==> config.mk <==
export PLATFORM = ihp-sg13g2
export DESIGN_NAME = gpio_irq_sequencer
export DESIGN_NICKNAME = d
export VERILOG_FILES = /design/src/rtl/gpio_seq_pkg.sv /design/src/rtl/gpio_seq_timestamp.sv /design/src/rtl/gpio_irq_sequencer.sv
export SDC_FILE = /design/constraint.sdc
export NUM_CORES = 1
export LEC_CHECK = 0
export BUFFER_PORTS_ARGS = -buffer_cell sg13g2_buf_2
export CAP_MARGIN = 20
export CORE_MARGIN = 17
export CORE_UTILIZATION = 40
export CTS_CLUSTER_SIZE = 6
export DETAILED_ROUTE_END_ITERATION = 7
export PLACE_DENSITY = 0.69
export SLEW_MARGIN = 20
export SYNTH_ARGS = -nofsm -noshare
export SYNTH_HDL_FRONTEND = slang
export SYNTH_HIERARCHICAL = 1
export SYNTH_SLANG_ARGS = --single-unit
==> constraint.sdc <==
create_clock -name clk -period 1.1 [get_ports clk]
set_input_delay 0.055 -clock clk [delete_from_list [all_inputs] [get_ports clk]]
set_output_delay 0.055 -clock clk [all_outputs]
set_load 0.01 [all_outputs]
==> src/rtl/gpio_seq_pkg.sv <==
// gpio_seq_pkg: sequencer states and GPIO register map
package gpio_seq_pkg;
  typedef enum logic [3:0] {
    IDLE, CFG_EN, CFG_MASK, CFG_POL, CLR, ARMED, CAPTURE, ACK, PUSH, DIS_MASK, DIS_ACK
  } state_t;
  localparam logic [4:0] REG_DATA = 5'd0;
  localparam logic [4:0] REG_EN   = 5'd4;
  localparam logic [4:0] REG_MASK = 5'd8;
  localparam logic [4:0] REG_POL  = 5'd12;
  localparam logic [4:0] REG_ACK  = 5'd16;
endpackage

==> src/rtl/gpio_seq_timestamp.sv <==
// gpio_seq_timestamp: free-running wrapping timestamp counter
module gpio_seq_timestamp #(
  parameter int TS_W = 32
) (
  input  logic            clk,
  input  logic            reset,
  output logic [TS_W-1:0] ts
);
  always_ff @(posedge clk)
    ts <= reset ? '0 : ts + 1'b1;
endmodule

==> src/rtl/gpio_irq_sequencer.sv <==
// gpio_irq_sequencer: Avalon master configuring a GPIO, servicing its irq and arbitrating data writes (timestamps with GPIO_SEQ_TIMESTAMP_EN)
module gpio_irq_sequencer
  import gpio_seq_pkg::*;
#(
  parameter int REARM_CYCLES = 2,
  parameter int TS_W         = 32
) (
  input  logic            clk,
  input  logic            reset,
  input  logic            start,
  input  logic            stop,
  input  logic [31:0]     cfg_enable,
  input  logic [31:0]     cfg_mask,
  input  logic [31:0]     cfg_pol,
  output logic [4:0]      avm_address,
  output logic            avm_write,
  output logic [31:0]     avm_writedata,
  input  logic [31:0]     avm_readdata,
  input  logic            irq_i,
  input  logic            out_req,
  input  logic [31:0]     out_data,
  output logic            out_gnt,
  output logic            evt_valid,
  input  logic            evt_ready,
  output logic [31:0]     evt_data,
  output logic [TS_W-1:0] evt_ts,
  output logic            busy
);
  localparam int HW = $clog2(REARM_CYCLES + 1);
  localparam logic [HW-1:0] REARM = HW'(REARM_CYCLES);

  state_t state, state_n;
  logic [31:0] cfg_en_q, cfg_mask_q, cfg_pol_q;
  logic [HW-1:0] holdoff;
  logic stop_pend, rr_last;
  logic stop_now, pick_irq, pick_out;

  assign stop_now  = stop || stop_pend;
  // rr_last set means irq was served last, so a tie goes to the output requester
  assign pick_irq  = state == ARMED && !stop_now && irq_i && holdoff == '0 && (!out_req || !rr_last);
  assign pick_out  = state == ARMED && !stop_now && out_req && !pick_irq;
  assign evt_valid = state == PUSH;
  assign busy      = state != IDLE;

  always_comb begin
    state_n       = state;
    avm_write     = 1'b0;
    avm_address   = REG_DATA;
    avm_writedata = '0;
    out_gnt       = 1'b0;
    case (state)
      IDLE:     state_n = start ? CFG_EN : IDLE;
      CFG_EN:   begin avm_write = 1'b1; avm_address = REG_EN;   avm_writedata = cfg_en_q;   state_n = CFG_MASK; end
      CFG_MASK: begin avm_write = 1'b1; avm_address = REG_MASK; avm_writedata = cfg_mask_q; state_n = CFG_POL;  end
      CFG_POL:  begin avm_write = 1'b1; avm_address = REG_POL;  avm_writedata = cfg_pol_q;  state_n = CLR;      end
      CLR:      begin avm_write = 1'b1; avm_address = REG_ACK;  state_n = ARMED; end
      ARMED: begin
        state_n       = stop_now ? DIS_MASK : pick_irq ? CAPTURE : ARMED;
        avm_write     = pick_out;
        out_gnt       = pick_out;
        avm_writedata = pick_out ? out_data : '0;
      end
      CAPTURE:  state_n = ACK;
      ACK:      begin avm_write = 1'b1; avm_address = REG_ACK; state_n = PUSH; end
      PUSH:     state_n = evt_ready ? ARMED : PUSH;
      DIS_MASK: begin avm_write = 1'b1; avm_address = REG_MASK; state_n = DIS_ACK; end
      DIS_ACK:  begin avm_write = 1'b1; avm_address = REG_ACK;  state_n = IDLE; end
      default:  state_n = IDLE;
    endcase
  end

  always_ff @(posedge clk) begin
    if (reset) begin
      state      <= IDLE;
      cfg_en_q   <= '0;
      cfg_mask_q <= '0;
      cfg_pol_q  <= '0;
      holdoff    <= '0;
      stop_pend  <= 1'b0;
      rr_last    <= 1'b0;
      evt_data   <= '0;
    end else begin
      state <= state_n;
      if (state == IDLE && start) begin
        cfg_en_q   <= cfg_enable;
        cfg_mask_q <= cfg_mask;
        cfg_pol_q  <= cfg_pol;
      end
      holdoff <= (state == CLR || state == ACK) ? REARM :
                 ((state == ARMED || state == PUSH) && holdoff != '0) ? holdoff - 1'b1 : holdoff;
      stop_pend <= state == DIS_ACK ? 1'b0 :
                   (stop && state != IDLE && state != ARMED) ? 1'b1 : stop_pend;
      rr_last <= pick_irq ? 1'b1 : pick_out ? 1'b0 : rr_last;
      if (state == CAPTURE) evt_data <= avm_readdata;
    end
  end

`ifdef GPIO_SEQ_TIMESTAMP_EN
  logic [TS_W-1:0] ts;
  gpio_seq_timestamp #(.TS_W(TS_W)) u_ts (.clk(clk), .reset(reset), .ts(ts));
  always_ff @(posedge clk)
    if (reset) evt_ts <= '0;
    else if (state == CAPTURE) evt_ts <= ts;
`else
  assign evt_ts = {TS_W{1'b0}};
`endif
endmodule

==> metrics.txt, run 1 <==
status finished, violations left; failing checks fanout limit, setup timing; Comb pwr share 0.154; Slew headroom 0.908; Crit path largest cell delay 0.20 ns; Synth-to-Final Area Change 76.8%; DR pass1 iterations 4; number of global-route vias before repair 8158; tapcell count 0; I/O Pins 272; max-fanout violation count 1; Num CTS Buffers between 40 and 50; Finish-stage setup viols 168; RSZ-0062 raised after global routing true; Synth top area share 0.516; Longest Clk Path Bufs 3; synth top area cells dfrbpq_1 52%, nand2_1 15%, a21oi_1 9.8%; fin util 0.717; flops & latches, synth between 100 and 150; max frequency 0.635 GHz; Clock Pin Slew Worst Setup and Hold Paths 0.03 ns; main flop type after synthesis dfrbpq_1; Power Density 693 nW/um^2; Switch Pwr 3.04 mW; height of the die 214 um; Routed WL per cell 28.0 um; Hold Path Class input port to register; worst slew pin tran 0.231 ns; area leader, netlist dfrbpq_1; Netlist cell types 29; yosys warns 3; Max VDD drop 16.9 mV; # nets final approximately 1700; Post-DP Area 16600 sq um; gpl congestion ~0.55; Worst-Skew Late Latency 0.37 ns; via count 8143; switching share of power 0.192; grt ovf 0; dpl ws -0.0535 ns; Initial Util 0.406; synthesized cell area between 10000 and 15000 sq um; Final period util 1.43; Clock Power Share 0.392; CTS tree done; Final Hold Fails 0; Die X 214 um; Worst setup SP type register; first-pass GRT wire length 57800 um; initial antenna violation count 0; H-tree levels 5; CORE AREA roughly 32000 sq um; ANT nets after route 0; cell with the most instances after synthesis nand2_1; worst path arrival time 1.52 ns; sequential fraction of the synthesis area 0.516; DR vias/cell roughly 5.4; root buf cell buf_8; diode count 0; final slew viol count 0; DP Wirelength about 27000 um; share of post-route cells with drive strength above 1 0.388; Placed Instances 1284; Rows 47; Worst Path Max Fanout 8; CTS sink cnt 136; Max-cap violations 0; Clock Skew roughly 0.0067 ns; most frequent cells after synthesis 262 x nand2_1, 139 x a21oi_1, 136 x dfrbpq_1; CP Capture Type output port; fin crit period 1.57 ns; Total Routing Usage GR 0.112; critical path type register to output port; 1st-iter DRT viols 553; Mean Syn Cell Area 15.1 sq um; Final WS setup -0.475 ns; Sequential Power Share 0.453; Required @ worst endpoint 1.04 ns; worst-path cell chain nand2b_2 > nor4_2 > nand3b_1 > buf_8 > buf_16 > o21ai_1 > buf_2; CP max stage cell nand3b_1; Pwr Total 15.8 mW; final WL roughly 42000 um; post-synthesis cell count 855; non-filler cells, final 1504; P_int 12.8 mW; largest net degree at the start of global routing 17; DR DRC count 0; full die area ~46000 sq um; port bufs 237; static leakage 817 nW; design area about 23000 sq um
state kept, by name (all words and copies together), names as in the netlist:
register / flops
rr_last: 1
holdoff: 2
stop_pend: 1
cfg_en_q: 32
state: 4
cfg_pol_q: 32
cfg_mask_q: 32
evt_data: 32
power groups by stage:
stage                     Combinational [mW]  Sequential, mW  Clock [mW]
after floorplan                        0.826            7.18           0
after global placement                  1.40            7.20           0
after detailed placement                1.41            7.21           0
after CTS                               2.03            7.16        6.20
after global routing                    2.59            7.18        6.48
final                                   2.44            7.17        6.20
final cells by class:
type	count	area, sq um
Clock inverter	8	43.5
Clock buffer	49	1500
Fill cell	1310	9000
Tie cell	170	1230
Sequential cell	136	6670
Multi-Input combinational cell	564	5780
Timing Repair Buffer	526	7290
Inverter	51	290
worst paths after layout:
check	end	start	cells past startpoint	slack (ns)
setup / recovery	avm_writedata[18]	state[3]	7	-0.47
hold / removal	state[1]	irq_i	5	0.06
setup reg to reg	cfg_pol_q[0]	state[3]	12	-0.19
hold reg to reg	cfg_en_q[1]	cfg_en_q[1]	2	0.29
layer usage:
layer | wire (um) | up-vias | global-route usage
Metal1 | - | 4029 | -
Metal2 | 22900 | 3799 | 0.287
Metal3 | 16600 | 315 | 0.162
Metal4 | 2620 | 0 | 0.0117
Metal5 | 0 | - | 0
worst max-delay path: cells and delay by family, from the launching register on:
kind,cells,cell delay [ns]
simple gates,3,0.48
buf+inv,3,0.37
flops,1,0.18
compound gates,1,0.12
cells in the final DEF, fill, tap and decap left out, types with 4 or more instances in the layout:
cell type	instances
nand2_2	106
tielo	34
dfrbpq_1	133
mux2_1	22
buf_2	261
nand3_1	5
buf_16	39
dlygate4sd3_1	132
nand2_1	156
a21o_1	4
a21oi_2	65
buf_8	86
tiehi	136
buf_4	8
buf_1	49
o21ai_1	47
a22oi_1	36
a21oi_1	74
and2_1	5
inv_1	58
nand3b_1	12
cell families after synthesis:
kind of cell	share of synthesized area
xor+xnor	0.00113
buf+inv	0.0947
other cells	0.00113
mux	0.0309
compound gates	0.165
flops	0.516
simple gates	0.191
per-stage QoR:
stage	hold slack [ns]	setup TNS, ns
floorplan	0.161	0
global placement	0.223	-0.408
detailed placement	0.227	-2.74
CTS	-0.0280	-24.42
global route	0.0733	-43.92
finish	0.0599	-31.06
repair_timing:
item / in CTS / in global routing
pin swaps: 17 / 50
setup endpoints to repair: 153 / 173
gates resized for setup: 126 / 228
setup buffers: 27 / 17
hold buffers: 132 / 0
endpoints found under the hold margin: 131 / 0
(Power assumes the default switching activity.)
==> inputs of run 2 (changes only) <==
CORE_ASPECT_RATIO = 0.6   (was unset)
MAX_ROUTING_LAYER = Metal4   (was unset)
==> metrics.txt, run 2 (synthesis gave the netlist of run 1 again) <==
Final Hold Fails 0; Worst Path Max Fanout 7; most frequent cells in the layout 270 x buf_2, 162 x nand2_1, 136 x tiehi; Longest Clk Path Bufs 3; Worst setup SP type register; tapcell count 0; design area 22500 sq um; Clock Skew slightly below 0.009 ns; Num CTS Buffers 49; full die area between 40000 and 50000 sq um; final WL 40100 um; Final WS setup -0.454 ns; H-tree levels 5; most common cell after layout, fill and taps aside buf_2; Post-DP Area 16600 sq um; Power Density 700 nW/um^2; 1st-iter DRT viols 407; CTS tree done; Max VDD drop 9.36 mV; DR vias/cell 5.20; gpl congestion 0.689; Buf+Inv Stages, Crit Path 4; Crit path largest cell delay 0.18 ns; # nets final between 1500 and 2000; Hold Path Class input port to register; Routed WL per cell 26.8 um; CTS sink cnt ~140; Hold WS about 0.015 ns; grt ovf 0; max frequency about 0.64 GHz; Clock Pin Slew Worst Setup and Hold Paths 0.03 ns; DR DRC count 0; Final period util 1.41; DR pass1 iterations 4; Slew headroom 0.906; CORE AREA roughly 31000 sq um; worst slew pin tran 0.237 ns; wire length on Metal3 16000 um; ANT nets after route 0; Required @ worst endpoint 1.04 ns; final slew viol count 0; DP Wirelength 27400 um; number of global-route vias before repair 8109; Synth-to-Final Area Change 74.2%; fin crit period 1.55 ns; Die X 266 um; dpl ws -0.121 ns; Rows 36; first-pass GRT wire length 56600 um; height of the die 173 um; critical path type register to output port; status finished, violations left; I/O Pins approximately 270; share of post-route cells with drive strength above 1 0.391; Metal2 wire length 22500 um; Max-cap violations 0; Total Routing Usage GR 0.144; via count 7789; port bufs 237; Placed Instances 1282; CP Capture Type output port; initial antenna violation count 0; Worst-Skew Late Latency 0.37 ns; max-fanout violation count 1; WL Metal4 about 1600 um; RSZ-0062 raised after global routing true; CP max stage cell dfrbpq_2; non-filler cells, final 1497; cell family with most CP delay buffers and inverters; worst path arrival time ~1.5 ns; Finish-stage setup viols 135; largest net degree at the start of global routing 17; root buf cell buf_8; failing checks fanout limit, setup timing; static leakage 796 nW; Initial Util 0.410; worst-path cell chain nand2b_2 > nor4_2 > nand3b_1 > buf_4 > buf_8 > buf_16 > o21ai_1 > buf_2; diode count 0
run 2: power by group:
part	internal [mW]	switching (mW)
registers	7.07	0.105
clock network	4.33	1.86
logic	1.30	1.07
total	12.7	3.03
run 2: worst register-to-register path: stages (launching register included):
cell and delay (ns):
dfrbpq_2 0.19, buf_1 0.08, nor2_2 0.08, buf_2 0.09, buf_8 0.08, and3_2 0.22
buf_8 0.14, buf_1 0.09, buf_1 0.08, nand2_2 0.05, a21oi_2 0.07
run 2: metal layers:
layer,vias up,share of wire,GRT usage
Metal1,3997,-,-
Metal2,3570,0.56,0.259
Metal3,222,0.40,0.166
Metal4,0,0.039,0.00313
Metal5,-,0,-
run 2: area by class of cell:
type	count	area, sq um
multi-input cells	564	5850
fillers	1355	9010
inverters	51	285
clock buffers	49	1500
tie cells	170	1230
repair buffers	519	6880
clock inverters	8	43.5
flip-flops and latches	136	6670
run 2: worst paths after layout:
check | slack (ns) | endpoint | cells past startpoint | startpoint
max | -0.45 | avm_writedata[1] | 8 | state[1]
min | 0.02 | holdoff[1] | 3 | reset
max reg2reg | -0.17 | cfg_en_q[23] | 10 | state[2]
min reg2reg | 0.29 | evt_data[19] | 2 | evt_data[19]
run 2: what timing repair did:
action | in CTS | in global routing
setup buffers | 23 | 21
hold buffers | 131 | 0
pin swaps | 16 | 54
setup endpoints to repair | 73 | 172
endpoints found under the hold margin | 131 | 0
gates resized for setup | 82 | 250
run 2: per-stage QoR:
step                TNS, ns  power (mW)  utilization
floorplan                 0        8.00            -
global placement     -0.659        8.59        0.526
detailed placement    -2.21        8.61        0.526
CTS                  -21.32        15.1        0.661
global route         -29.77        16.2        0.714
finish               -21.92        15.7        0.714
==> inputs of run 3 (changes only) <==
MAX_ROUTING_LAYER = unset   (was Metal4)
==> metrics.txt, run 3 (synthesis gave the netlist of run 1 again) <==
FF/Latch Area between 6000 and 7000 sq um; first-pass GRT wire length 56500 um; P_int 12.7 mW; via count 7764; Hold Crit Endpoint holdoff[1]; Worst setup SP type register; number of global-route vias before repair 8046; Fill cells ~1300; WL Metal4 1660 um; Hold Startpoint reset; DR vias/cell approximately 5.2; DP Wirelength ~27000 um; diode count 0; most frequent cells in the layout 270 x buf_2, 157 x nand2_1, 136 x tiehi; worst r2r src state[2]; worst slew pin tran around 0.24 ns; Die X 266 um; I/O Pins 272; critical path type register to output port; H-tree levels 5; grt ovf 0; CTS sink cnt 136; Final period util 1.40; Clock Skew 0.00976 ns; full die area around 46000 sq um; Worst R2R Path Depth 10; DR DRC count 0; Routed WL per cell 26.6 um; CTS tree done; fin util 0.714; gpl congestion 0.550; max frequency 0.648 GHz; final WL 39900 um; static leakage 797 nW; largest net degree at the start of global routing 17; Worst-Skew Late Latency 0.37 ns; dpl ws -0.121 ns; final slew viol count 0; Post-DP Area 16600 sq um; Sequential Power Share 0.457; Final Hold Fails 0; Final WS setup -0.443 ns; CP Capture Type output port; Synth-to-Final Area Change 74.2%; root buf cell buf_8; Pwr Total roughly 16 mW; CORE AREA 31500 sq um; failing checks fanout limit, setup timing; Max VDD drop 32.0 mV; wire length on Metal3 16000 um; most common cell after layout, fill and taps aside buf_2; Reg-to-Reg End cfg_pol_q[23]; design area 22500 sq um; # nets final 1658; initial antenna violation count 0; Switch Pwr 3.01 mW; Rows 36; status finished, violations left; ANT nets after route 0; Max-cap violations 0; Num CTS Buffers roughly 50; Total Routing Usage GR 0.105; Clock Pin Slew Worst Setup and Hold Paths 0.03 ns; area of the multi-input gates approximately 5800 sq um; DR pass1 iterations 5; Clock Power Share 0.393; hold path depth 3; Finish-stage setup viols 133; Initial Util 0.410; RSZ-0062 raised after global routing true; fin crit period 1.54 ns; Worst Path Max Fanout 7; worst path arrival time 1.49 ns; tapcell count 0; Hold Path Class input port to register; Comb pwr share 0.151; Hold WS 0.00545 ns; Longest Clk Path Bufs 3; port bufs 237; FF-to-FF setup slack -0.14 ns; share of post-route cells with drive strength above 1 0.392; 1st-iter DRT viols around 370; height of the die 173 um; Required @ worst endpoint 1.04 ns; max-fanout violation count 1; switching share of power 0.192; Power Density 699 nW/um^2; Metal2 wire length approximately 22000 um; Slew headroom 0.905
-- run 3: power by group through the flow --
stage | Sequential (mW) | Combinational (mW) | Clock [mW]
floorplan | 7.18 | 0.826 | 0
global placement | 7.21 | 1.37 | 0
detailed placement | 7.22 | 1.39 | 0
CTS | 7.17 | 1.75 | 6.21
global route | 7.19 | 2.53 | 6.46
finish | 7.17 | 2.36 | 6.17
-- run 3: worst max-delay path by stage --
stage / from / to / slack [ns] / depth (start not counted)
after floorplan: state[1] / avm_writedata[0] / 0.07 / 7
after global placement: state[0] / avm_writedata[2] / -0.06 / 6
after detailed placement: state[1] / avm_writedata[17] / -0.12 / 7
after CTS: state[3] / avm_writedata[4] / -0.40 / 8
after global routing: state[1] / avm_writedata[20] / -0.51 / 8
final: state[1] / avm_writedata[1] / -0.44 / 8
-- run 3: metrics by stage --
stage,setup TNS (ns),instances
5_1_grt,-29.13,1497
6_report,-20.50,1497
2_1_floorplan,0,1023
3_5_place_dp,-2.21,1282
4_1_cts,-21.32,1488
3_3_place_gp,-0.659,1282
-- run 3: what timing repair did --
action,in CTS,in global routing
endpoints found under the setup margin,73,172
setup buffers,23,21
pin swaps,16,56
gates resized for setup,82,251
endpoints found under the hold margin,131,0
hold buffers,131,0
-- run 3: critical path, stage by stage (launching register included) --
cell	delay (ns)
dfrbpq_2	0.18
nand2b_2	0.11
nor4_2	0.17
nand3b_1	0.12
buf_4	0.11
buf_8	0.09
buf_16	0.08
o21ai_1	0.13
buf_2	0.14
-- run 3: area by class of cell --
class / count / area share
timing repair buffer: 519 / 0.307
sequential: 136 / 0.297
multi-input combinational: 564 / 0.260
clock buffer: 49 / 0.0669
tie: 170 / 0.0549
inverter: 51 / 0.0128
clock inverter: 8 / 0.00194
-- run 3: routing by layer --
metal	vias up	share of wire	track usage
Metal4	3	0.042	0.00322
Metal3	241	0.40	0.166
Metal5	-	0.00043	0
Metal1	3994	-	-
Metal2	3526	0.56	0.259
